File: src/rtl/pll_reconfig_seq.sv
// -----------------------------------------------------------------------------
// pll_reconfig_seq
//
// Retunes the video/system PLL through the Avalon-MM management port of the
// PLL reconfiguration IP. A requested clock profile is filtered for stability.
// The sequencer then writes the mode, fractional-M and start registers, and
// waits for the PLL to report lock.
//
// Ports:
//   clk              management clock (50 MHz)
//   reset            synchronous, active-high
//   profile[1:0]     requested profile (asynchronous to clk)
//   locked           PLL lock (asynchronous, double-synchronised here)
//   cfg_waitrequest  management port waitrequest
//   cfg_write        management write strobe
//   cfg_address[5:0] management address
//   cfg_data[31:0]   management write data
//   busy             reconfiguration sequence in progress
//   done             one-cycle pulse on successful completion
//   error            sticky lock-timeout flag
//   active_profile   last profile written to the PLL
// -----------------------------------------------------------------------------
module pll_reconfig_seq #(
    parameter logic [31:0] FRAC0         = 32'd3639383488,
    parameter logic [31:0] FRAC1         = 32'd2977614927,
    parameter logic [31:0] FRAC2         = 32'd3639383488,
    parameter logic [31:0] FRAC3         = 32'd2977614927,
    parameter int          RESET_PROFILE = 0,
    parameter int          STABLE_CYCLES = 2,
    parameter int          SETTLE_CYCLES = 16,
    parameter int          LOCK_TIMEOUT  = 1000000
) (
    input  logic        clk,
    input  logic        reset,
    input  logic [1:0]  profile,
    input  logic        locked,
    input  logic        cfg_waitrequest,
    output logic        cfg_write,
    output logic [5:0]  cfg_address,
    output logic [31:0] cfg_data,
    output logic        busy,
    output logic        done,
    output logic        error,
    output logic [1:0]  active_profile
);

    localparam logic [3:0]   STABLE_N    = 4'(STABLE_CYCLES);
    localparam logic [23:0]  SETTLE_LAST = 24'(SETTLE_CYCLES - 1);
    localparam logic [23:0]  LOCK_LAST   = 24'(LOCK_TIMEOUT - 1);
    localparam logic [1:0]   RESET_P     = 2'(RESET_PROFILE);
    localparam logic [127:0] FRAC_FLAT   = {FRAC3, FRAC2, FRAC1, FRAC0};

    typedef enum logic [2:0] {
        IDLE   = 3'd0,
        MODE   = 3'd1,
        FRAC   = 3'd2,
        START  = 3'd3,
        SETTLE = 3'd4,
        LOCK   = 3'd5
    } state_t;

    state_t      state_reg, state_next;
    logic [1:0]  p_reg;
    logic [3:0]  stab_cnt_reg;
    logic [1:0]  lock_sync_reg;
    logic [23:0] cnt_reg;
    logic [1:0]  target_reg;
    logic [1:0]  active_reg;
    logic        error_reg;
    logic [5:0]  addr_reg;
    logic [31:0] data_reg;

    logic        req_valid;
    logic        load_target;
    logic        apply_profile;
    logic        set_error;
    logic        clr_error;
    logic        lock_ok;
    logic [31:0] frac_sel;

    assign req_valid = (stab_cnt_reg == STABLE_N) && (p_reg != active_reg);
    assign lock_ok   = lock_sync_reg[1];
    assign frac_sel  = FRAC_FLAT[{target_reg, 5'b00000} +: 32];

    // Next-state and strobe decode
    always_comb begin
        state_next    = state_reg;
        cfg_write     = 1'b0;
        done          = 1'b0;
        load_target   = 1'b0;
        apply_profile = 1'b0;
        set_error     = 1'b0;
        clr_error     = 1'b0;
        case (state_reg)
            IDLE: begin
                if (req_valid) begin
                    load_target = 1'b1;
                    state_next  = MODE;
                end
            end
            MODE: begin
                cfg_write = 1'b1;
                if (!cfg_waitrequest) state_next = FRAC;
            end
            FRAC: begin
                cfg_write = 1'b1;
                if (!cfg_waitrequest) state_next = START;
            end
            START: begin
                cfg_write = 1'b1;
                if (!cfg_waitrequest) begin
                    apply_profile = 1'b1;
                    state_next    = SETTLE;
                end
            end
            SETTLE: begin
                if (cnt_reg == SETTLE_LAST) state_next = LOCK;
            end
            LOCK: begin
                // Lock wins over a timeout landing on the same cycle.
                if (lock_ok && !cfg_waitrequest) begin
                    done       = 1'b1;
                    clr_error  = 1'b1;
                    state_next = IDLE;
                end else if (cnt_reg == LOCK_LAST) begin
                    set_error  = 1'b1;
                    state_next = IDLE;
                end
            end
            default: state_next = IDLE;
        endcase
    end

    always_ff @(posedge clk) begin
        if (reset) begin
            state_reg     <= IDLE;
            p_reg         <= RESET_P;
            stab_cnt_reg  <= 4'd0;
            lock_sync_reg <= 2'b00;
            cnt_reg       <= 24'd0;
            target_reg    <= RESET_P;
            active_reg    <= RESET_P;
            error_reg     <= 1'b0;
            addr_reg      <= 6'd0;
            data_reg      <= 32'd0;
        end else begin
            state_reg     <= state_next;
            p_reg         <= profile;
            lock_sync_reg <= {lock_sync_reg[0], locked};

            // Stability filter: saturates at the threshold so a request that
            // stays stable while a sequence runs is still seen on return to IDLE.
            if (profile != p_reg) begin
                stab_cnt_reg <= 4'd0;
            end else if (stab_cnt_reg != STABLE_N) begin
                stab_cnt_reg <= stab_cnt_reg + 4'd1;
            end

            // Shared settle / lock-timeout counter, restarted on every state change.
            if (state_next != state_reg) begin
                cnt_reg <= 24'd0;
            end else if (state_reg == SETTLE || state_reg == LOCK) begin
                cnt_reg <= cnt_reg + 24'd1;
            end

            if (load_target)   target_reg <= p_reg;
            if (apply_profile) active_reg <= target_reg;

            if (set_error) begin
                error_reg <= 1'b1;
            end else if (clr_error) begin
                error_reg <= 1'b0;
            end

            // Address/data are loaded on entry to a write state and held
            // otherwise, so they stay stable across waitrequest stalls.
            if (state_next != state_reg) begin
                case (state_next)
                    MODE: begin
                        addr_reg <= 6'd0;
                        data_reg <= 32'd0;
                    end
                    FRAC: begin
                        addr_reg <= 6'd7;
                        data_reg <= frac_sel;
                    end
                    START: begin
                        addr_reg <= 6'd2;
                        data_reg <= 32'd0;
                    end
                    default: ;
                endcase
            end
        end
    end

    assign cfg_address    = addr_reg;
    assign cfg_data       = data_reg;
    assign busy           = (state_reg != IDLE);
    assign error          = error_reg;
    assign active_profile = active_reg;

endmodule

File: config.mk
export PLATFORM = ihp-sg13g2
export DESIGN_NAME = pll_reconfig_seq
export DESIGN_NICKNAME = d
export VERILOG_FILES = /design/src/rtl/pll_reconfig_seq.sv
export SDC_FILE = /design/constraint.sdc
export NUM_CORES = 1
export LEC_CHECK = 0
export BUFFER_PORTS_ARGS = -buffer_cell sg13g2_buf_2
export CORE_ASPECT_RATIO = 0.75
export CORE_MARGIN = 24
export CORE_UTILIZATION = 55
export CTS_BUF_LIST = sg13g2_buf_4
export DETAILED_ROUTE_END_ITERATION = 6
export PLACE_DENSITY = 0.89
export RECOVER_POWER = 100
export SYNTH_ARGS = -nofsm -noshare
export SYNTH_HDL_FRONTEND = slang
export SYNTH_SLANG_ARGS = --single-unit
File: constraint.sdc
create_clock -name clk -period 1.45 [get_ports clk]
set_input_delay 0.145 -clock clk [delete_from_list [all_inputs] [get_ports clk]]
set_output_delay 0.145 -clock clk [all_outputs]
set_load 0.1 [all_outputs]
==> flow_summary.toml, run 1 <==
[timing]
max_freq_mhz = 725
maxSlewViolCount = 0
final.min_clock_period_ps = 1380
drv_fanout = 0
min_period_over_period_pct = 95.1
hold_ws_ps = 63.0
clock-skew-final_ps = 8.15
setup_violations = 0
timing_worst_slew_pin_value_ps = 434
timing.slew.headroom_pct = 82.7
totalNegativeSetupSlack_ps = 0
finalHoldViolations = 0
post-route-worst-setup-slack_ps = 70.9

[power_and_ir_drop]
p_switching_uw = 387
leakage_power_figure_uw = 0.186
p_seq_share_pct = 71.8
p_sw_share_pct = 16.8
power.share.combinational_pct = 5.9
p_int_uw = 1910
power.clock.fraction_pct = 22.4
power_per_cell_area_nw_per_um2 = 444
power.ir.vdd_worst_uv = 3760

[placed_design]
buffers_on_ports = 39
pre_cts_slack_ps = -55.9
post_place_cells = 349
place_congestion = 0.565
dp_hpwl_um = 6220

[finish]
final_cell_count_no_fill = 369
drive_gt1_share_pct = 10.0
num-nets-final = 370
multi_input_comb_area_um2 = 1830
insertedDiodeCount = 0
flow.area_growth_from_synthesis_pct = 15.6
largest_register_ffs = 24
register_area_um2 = 2160
utilization_pct = 65.7
n_fill_cell = 412

[outcome]
run_status = "complete, no violations"

[setup_path]
crit_arrival_ps = 1490
worstPathRequired_ps = 1560
reg2reg_slack_ps = 70
crit_fanout = 8
cp-end-kind = "flop"
criticalPathCategory = "reg2reg"
critical_path.startpoint_type = "flop"

[drt]
routed-wl-metal3_um = 3390
drt_iter0_markers = 146
drtPass1Iterations = 4
wl_metal2_um = 3930
drt_drc_violations_left = 0
detail-route-antenna-nets = 0
routed_via_density = 5.12
vias = 1891
routed-wl-metal4_um = 262
routed.top_layer = "Metal4"
routed_wirelength_um = 7580
post_drt_wl_per_cell_um = 20.6

[clock_network]
clockRootBuffer = "sg13g2_buf_4"
cts_inserted_buffers = 9
postCtsHoldBufs = 0
cts_max_path_buffers = 2
later_pin_clock_latency_in_the_skew_report_ps = 230
ctsHtreeMaxLevel = 3
clock_tree_from_tritoncts = "done"
path_clk_slew_ps = 50
clock_sink_count = 44

[global_routing]
antenna_violations_before_repair = 0
globalRouteOverflowTotal = 0
grt_max_degree = 9
vias_in_the_first_global_route = 1913
grtUsageTotal_pct = 5.54
global_route_wire_length_before_repair_um = 11900

[synthesis]
post-synth-top-count-cell = "sg13g2_dfrbpq_1"
synthCells = 268
synth.cell_area_um2 = 4480
yosys_warnings = 1
post_synth.cell_area_avg_um2 = 16.7
synth.lib_cells_used.distinct = 29
synth_largest_area_cell = "sg13g2_dfrbpq_1"
synth_common_cells = "44 x sg13g2_dfrbpq_1, 36 x sg13g2_buf_1, 20 x sg13g2_nor2_2"
synth_area_leaders = "sg13g2_dfrbpq_1 48%, sg13g2_buf_1 5.8%, sg13g2_xnor2_1 5.8%"
netlist.area_leader.share_pct = 48.1
synth_top_flop_cell = "sg13g2_dfrbpq_1"
ys_ff_latch = 44
seq_area_frac_synth_pct = 48.1

[floorplanning]
design.die.area_um2 = 19200
design.portCount = 50
inserted_tap_cell_count = 0
fp.coreArea_um2 = 7870
die_height_um = 126
start_util_pct = 56.9
placementRows = 20
die_extent_in_x_um = 152

[run]
cap_viol_max_count = 0

[hold_path]
min-delay-path-class = "in2reg"
-- routing by layer --
layer | track usage, % | up-vias
Metal2 | 14.1 | 806
Metal4 | 0 | 0
Metal5 | 0 | -
Metal3 | 8.73 | 48
Metal1 | - | 1037
-- stage by stage --
step           power (uW)  instance area (um2)
6_report             2300                 5180
3_5_place_dp         1800                 5040
2_1_floorplan        1810                 4860
4_1_cts              2310                 5240
3_3_place_gp         1800                 5040
5_1_grt              2370                 5180
-- power by group through the flow --
stage | logic (uW) | clock network (uW) | registers (uW)
finish | 135 | 514 | 1650
floorplan | 132 | 0 | 1670
global route | 145 | 578 | 1650
CTS | 133 | 530 | 1650
detailed placement | 130 | 0 | 1670
global placement | 128 | 0 | 1670
-- final cells by class --
cell class | count | area share (%)
inverter | 6 | 0.631
timing repair buffer | 77 | 11.5
sequential | 44 | 41.7
clock buffer | 9 | 2.52
multi-input combinational | 172 | 35.3
tie | 54 | 7.57
clock inverter | 7 | 0.736
-- final timing paths --
kind,to,start,depth (start not counted)
setup / recovery,cnt_reg[2],cnt_reg[5],7
hold / removal,lock_sync_reg[0],locked,2
setup reg to reg,cnt_reg[2],cnt_reg[5],7
hold reg to reg,lock_sync_reg[1],lock_sync_reg[0],1
-- worst max-delay path: stages, from the launching register on --
cell and delay [ps]:
sg13g2_dfrbpq_2 200, sg13g2_nand4_1 160, sg13g2_or4_1 210, sg13g2_o21ai_1 120, sg13g2_nand4_1 160, sg13g2_mux2_2 220
sg13g2_buf_4 120, sg13g2_nor2_2 60
-- logic make-up after synthesis --
kind of cell	synth area share (%)
muxes	2.03
other	0.324
AOI/OAI and AO/OA	2.27
xor gates and xnor gates	10.7
buffers and inverters	10.1
DFF	48.1
and+or+nand+nor	26.4
-- timing repair --
action,in CTS,in global routing
pin swaps,2,5
endpoints found under the setup margin,23,23
setup buffers,1,3
gates resized for setup,5,3
-- cell usage in the layout (no fill, tap or decap) --
master,synthesis,final
sg13g2_a21oi_1,6,6
sg13g2_a22oi_1,1,1
sg13g2_and2_1,5,5
sg13g2_and4_1,5,5
sg13g2_buf_1,36,67
sg13g2_buf_2,5,7
sg13g2_buf_4,0,12
sg13g2_dfrbpq_1,44,41
sg13g2_dfrbpq_2,0,3
sg13g2_inv_1,6,13
sg13g2_mux2_1,5,4
sg13g2_mux2_2,0,1
sg13g2_nand2_1,17,17
sg13g2_nand2b_1,2,2
sg13g2_nand3_1,11,11
sg13g2_nand3b_1,3,3
sg13g2_nand4_1,9,9
sg13g2_nor2_1,18,26
sg13g2_nor2_2,20,12
sg13g2_nor2b_1,13,13
sg13g2_nor2b_2,1,1
sg13g2_nor3_1,8,8
sg13g2_nor4_1,5,5
sg13g2_o21ai_1,4,4
sg13g2_or3_1,3,2
sg13g2_or3_2,0,1
sg13g2_or4_1,3,3
sg13g2_tiehi,1,44
sg13g2_tielo,1,10
sg13g2_xnor2_1,18,18
sg13g2_xor2_1,15,15
Note: power is estimated with default switching activity, not from simulation.
==> inputs of run 2 (changes only) <==
CORE_MARGIN = not set   (was 24)
==> run 2 against run 1 <==
Power up 0.60%. Largest power group unchanged. Maximum frequency shrank 0.50%. Worst hold slack improved by 3.0 ps. Count of clock-buffer cells in the layout unchanged.
==> flow_summary.toml, run 2 (same netlist as run 1, synthesis figures left out) <==
[drt]
drtPass1Iterations = 4
routed-wl-metal4_um = 253
detail-route-antenna-nets = 0
routed_wirelength_um = 7690
post_drt_wl_per_cell_um = 21.0
drt_drc_violations_left = 0
routed-wl-metal3_um = 3310
vias = 1913
wl_metal2_um = 4130
drt_iter0_markers = 86
routed_via_density = 5.21

[global_routing]
antenna_violations_before_repair = 0
globalRouteOverflowTotal = 0
grtUsageTotal_pct = 6.96
vias_in_the_first_global_route = 1960
grt_max_degree = 9
global_route_wire_length_before_repair_um = 12300

[timing]
timing_worst_slew_pin_value_ps = 428
maxSlewViolCount = 0
clock-skew-final_ps = 7.79
drv_fanout = 0
timing.slew.headroom_pct = 82.9
final.min_clock_period_ps = 1390
max_freq_mhz = 721
finalHoldViolations = 0
setup_violations = 0
unrepaired_setup_endpoints_after_global_routing = "true"
min_period_over_period_pct = 95.6
totalNegativeSetupSlack_ps = 0

[power_and_ir_drop]
leakage_power_figure_uw = 0.186
power.ir.vdd_worst_uv = 6340
power_per_cell_area_nw_per_um2 = 436

[placed_design]
post_place_cells = 342
dp_hpwl_um = 5910
place_congestion = 0.493
buffers_on_ports = 39

[clock_network]
clockRootBuffer = "sg13g2_buf_4"
postCtsHoldBufs = 0
path_clk_slew_ps = 50
later_pin_clock_latency_in_the_skew_report_ps = 230
ctsHtreeMaxLevel = 3
clock_tree_from_tritoncts = "done"
cts_inserted_buffers = 9
clock_sink_count = 44
cts_max_path_buffers = 2

[setup_path]
crit_arrival_ps = 1500
critical-path-max-stage-delay_ps = 230
worstPathRequired_ps = 1560
reg2reg_slack_ps = 60
crit_fanout = 8
cp-end-kind = "flop"
critical_path.startpoint_type = "flop"
cp-startpoint = "cnt_reg[22]"
criticalPathCategory = "reg2reg"
cp.buffers_inverters = 2
crit_path_max_delay_cell_type = "sg13g2_mux2_2"
crit_path_cell_trace = "nor4_2, nand3_1, buf_2, o21ai_1, nand4_1, mux2_2, buf_8, nor2_1"
cell_count_of_the_worst_reg_to_reg_path = 8
crit-reg2reg-capture = "cnt_reg[17]"
critPathTopFamily = "simple AND/OR/NAND/NOR gates"
timing.rr.start = "cnt_reg[22]"

[floorplanning]
design.portCount = 50
die_height_um = 113
fp.coreArea_um2 = 7840
inserted_tap_cell_count = 0
placementRows = 20
start_util_pct = 57.1
design.die.area_um2 = 15700
die_extent_in_x_um = 139

[finish]
layout.cells.most_common = "sg13g2_buf_1"
register_area_um2 = 2180
multi_input_comb_area_um2 = 1900
largest_register_ffs = 24
final_cell_count_no_fill = 367
num-nets-final = 368
most-common-layout-cells = "48 x sg13g2_buf_1, 44 x sg13g2_tiehi, 32 x sg13g2_dfrbpq_1"
n_fill_cell = 374
drive_gt1_share_pct = 21.0
flow.area_growth_from_synthesis_pct = 18.6
insertedDiodeCount = 0

[hold_path]
min_to = "lock_sync_reg[0]"
min-delay-path-class = "in2reg"
min-delay-start = "locked"
timing.hold.worst_path_depth = 2

[run]
cap_viol_max_count = 0

[outcome]
run_status = "complete, no violations"
-- run 2: cell types whose count changed in the layout (fill, tap and decap cells not counted), moves of 3 or more --
cell / before / now
sg13g2_buf_1: 67 / 48
sg13g2_buf_2: 7 / 24
sg13g2_buf_4: 12 / 9
sg13g2_buf_8: 0 / 3
sg13g2_dfrbpq_1: 41 / 32
sg13g2_dfrbpq_2: 3 / 12
sg13g2_nor2_1: 26 / 16
sg13g2_nor2_2: 12 / 22
sg13g2_nor4_1: 5 / 2
sg13g2_nor4_2: 0 / 3
-- run 2: worst register-to-register path: cells and delay by family (launching register included) --
| family | cells | stage delay, ps |
|---|---|---|
| AO/OA/AOI/OAI | 1 | 110 |
| buffers and inverters | 2 | 230 |
| flip-flops | 1 | 200 |
| AND/OR/NAND/NOR | 4 | 510 |
| multiplexers | 1 | 230 |
-- run 2: worst max-delay path by stage --
stage | endpoint | slack, ps | depth (start not counted)
after detailed placement | cnt_reg[17] | -9 | 7
after floorplan | cnt_reg[22] | 8 | 10
after global placement | cnt_reg[17] | 80 | 7
after CTS | cnt_reg[17] | 0.9 | 7
final | cnt_reg[17] | 60 | 8
after global routing | cnt_reg[17] | -50 | 8
-- run 2: final cells by class --
class,instances,area share (%)
Clock buffer,9,2.46
Clock inverter,7,0.718
Inverter,6,0.615
Multi-Input combinational cell,172,35.8
Sequential cell,44,41.0
Tie cell,54,7.38
Timing Repair Buffer,75,12.0
-- run 2: per-layer routing --
layer | track usage, % | share of wire [%] | vias to the layer above
Metal2 | 18.3 | 54 | 843
Metal3 | 10.6 | 43 | 45
Metal5 | 0 | 0 | -
Metal1 | - | - | 1025
Metal4 | 0 | 3.3 | 0
-- run 2: through the flow --
| step | util [%] | hold WS [ps] | cell area, um2 | power [uW] | setup slack [ps] |
|---|---|---|---|---|---|
| floorplan | - | 235 | 4860 | 1810 | 7.87 |
| global placement | 64.3 | 253 | 5040 | 1810 | 78.6 |
| detailed placement | 64.3 | 259 | 5040 | 1810 | -9.29 |
| CTS | 66.6 | 58.3 | 5220 | 2320 | 0.950 |
| global route | 67.7 | 45.4 | 5310 | 2380 | -49.9 |
| finish | 67.7 | 66.0 | 5310 | 2310 | 63.9 |
-- run 2: what timing repair did --
action	in CTS	in global routing
setup endpoints to repair	23	24
gates resized for setup	1	16
setup buffers	1	8
pin swaps	1	9
-- run 2: report_power, final --
| part | switching [uW] | internal, uW | total (uW) |
|---|---|---|---|
| Combinational | 114 | 29.5 | 143 |
| Clock | 277 | 243 | 520 |
| Sequential | 4.95 | 1650 | 1650 |
==> inputs of run 3 (changes only) <==
CTS_BUF_LIST = not set   (was sg13g2_buf_4)
==> run 3 against run 2 <==
Count of clock-buffer cells in the layout up 3. Power up 0.65%. Sequential cell count unchanged. Sequential share of layout area up 0.10 points. Via count down 0.10%. Utilization down 0.39 points. Clock skew up 1.3 ps. Critical endpoint unchanged.
==> flow_summary.toml, run 3 (same netlist as run 1, synthesis figures left out) <==
[power_and_ir_drop]
p_sw_share_pct = 16.9
p_switching_uw = 395
p_seq_share_pct = 70.9
power.share.combinational_pct = 6.1
power.clock.fraction_pct = 23.0
leakage_power_figure_uw = 0.187
power.ir.vdd_worst_uv = 4920
p_int_uw = 1930
power_per_cell_area_nw_per_um2 = 441

[timing]
clock-skew-final_ps = 9.05
drv_fanout = 0
final.min_clock_period_ps = 1380
finalHoldViolations = 0
timing_worst_slew_pin_value_ps = 435
hold_ws_ps = 64.5
max_freq_mhz = 724
min_period_over_period_pct = 95.2
post-route-worst-setup-slack_ps = 69.1
timing.slew.headroom_pct = 82.6
maxSlewViolCount = 0
unrepaired_setup_endpoints_after_global_routing = "true"
setup_violations = 0

[clock_network]
clock_tree_from_tritoncts = "done"
ctsHtreeMaxLevel = 3
later_pin_clock_latency_in_the_skew_report_ps = 240
cts_max_path_buffers = 2
cts_inserted_buffers = 9
postCtsHoldBufs = 0
path_clk_slew_ps = 40
clockRootBuffer = "sg13g2_buf_4"
clock_sink_count = 44

[run]
cap_viol_max_count = 0

[setup_path]
critical_path.startpoint_type = "flop"
worstPathRequired_ps = 1560
crit_fanout = 8
crit_arrival_ps = 1490
cp-end-kind = "flop"
criticalPathCategory = "reg2reg"

[global_routing]
antenna_violations_before_repair = 0
globalRouteOverflowTotal = 0
vias_in_the_first_global_route = 1961
grtUsageTotal_pct = 6.92
grt_max_degree = 9
global_route_wire_length_before_repair_um = 12300

[finish]
num-nets-final = 367
insertedDiodeCount = 0
layout.cells.most_common = "sg13g2_buf_1"
utilization_pct = 67.3
n_fill_cell = 377
drive_gt1_share_pct = 15.6
most-common-layout-cells = "66 x sg13g2_buf_1, 44 x sg13g2_tiehi, 36 x sg13g2_dfrbpq_1"
largest_register_ffs = 24
flow.area_growth_from_synthesis_pct = 17.9

[placed_design]
place_congestion = 0.493
buffers_on_ports = 39
pre_cts_slack_ps = -9.29
dp_hpwl_um = 5910

[drt]
drt_drc_violations_left = 0
drt_iter0_markers = 101
routed_wirelength_um = 7650
detail-route-antenna-nets = 0
drtPass1Iterations = 4
post_drt_wl_per_cell_um = 20.9
vias = 1911
routed_via_density = 5.22

[floorplanning]
design.portCount = 50
die_height_um = 113
die_extent_in_x_um = 139
placementRows = 20
fp.coreArea_um2 = 7840
start_util_pct = 57.1
inserted_tap_cell_count = 0
design.die.area_um2 = 15700

[outcome]
run_status = "complete, no violations"

[hold_path]
min-delay-path-class = "in2reg"
[run 3: changes by cell type in the layout (fill, tap and decap cells not counted)]
cell / delta
sg13g2_nor2_2: -1
sg13g2_nor4_1: -1
sg13g2_dfrbpq_2: -4
sg13g2_buf_2: -16
sg13g2_nor4_2: +1
sg13g2_inv_1: -3
sg13g2_buf_1: +18
sg13g2_nor2_1: +1
sg13g2_dfrbpq_1: +4
[run 3: worst max-delay path: stages, from the launching register on]
cell and delay (ps):
sg13g2_dfrbpq_1 210, sg13g2_nand4_1 140, sg13g2_or4_1 220, sg13g2_o21ai_1 110, sg13g2_nand4_1 160, sg13g2_mux2_2 230
sg13g2_buf_8 110, sg13g2_nor2_1 70
[run 3: layout make-up]
cell class	instances	area [um2]	area share, %
sequential	44	2170	41.1
multi-input combinational	172	1910	36.2
timing repair buffer	74	601	11.4
tie	54	392	7.43
clock buffer	12	152	2.89
inverter	6	32.7	0.619
clock inverter	4	21.8	0.413
[run 3: path summary, 6_finish.rpt]
check	from	to	slack, ps	cells past startpoint
max	cnt_reg[19]	cnt_reg[17]	70	7
min	locked	lock_sync_reg[0]	60	2
max reg2reg	cnt_reg[19]	cnt_reg[17]	70	7
min reg2reg	lock_sync_reg[0]	lock_sync_reg[1]	270	1
[run 3: stage by stage]
step / total power (uW) / cell area (um2) / TNS [ps] / instances
2_1_floorplan: 1810 / 4860 / 0 / 320
3_3_place_gp: 1810 / 5040 / 0 / 342
3_5_place_dp: 1810 / 5040 / -15.7 / 342
4_1_cts: 2340 / 5250 / 0 / 361
5_1_grt: 2390 / 5280 / -74.4 / 366
6_report: 2330 / 5280 / 0 / 366
[run 3: power by group through the flow]
| stage | combinational (uW) | sequential, uW | clock (uW) |
|---|---|---|---|
| floorplan | 132 | 1670 | 0 |
| global placement | 136 | 1670 | 0 |
| detailed placement | 138 | 1670 | 0 |
| CTS | 139 | 1650 | 546 |
| global route | 152 | 1650 | 593 |
| finish | 142 | 1650 | 536 |
[run 3: timing repair]
| action | 4_1_cts | 5_1_grt |
|---|---|---|
| pin swaps | 3 | 5 |
| setup endpoints to repair | 23 | 23 |
| setup buffers | 3 | 5 |
| resized for setup | 2 | 11 |
| cloned | 0 | 0 |
[run 3: per-layer routing]
| layer | vias up | GRT usage (%) | routed length [um] |
|---|---|---|---|
| Metal1 | 1023 | - | - |
| Metal5 | - | 0 | 0 |
| Metal4 | 0 | 0 | 215 |
| Metal3 | 31 | 10.7 | 3280 |
| Metal2 | 857 | 18.1 | 4150 |
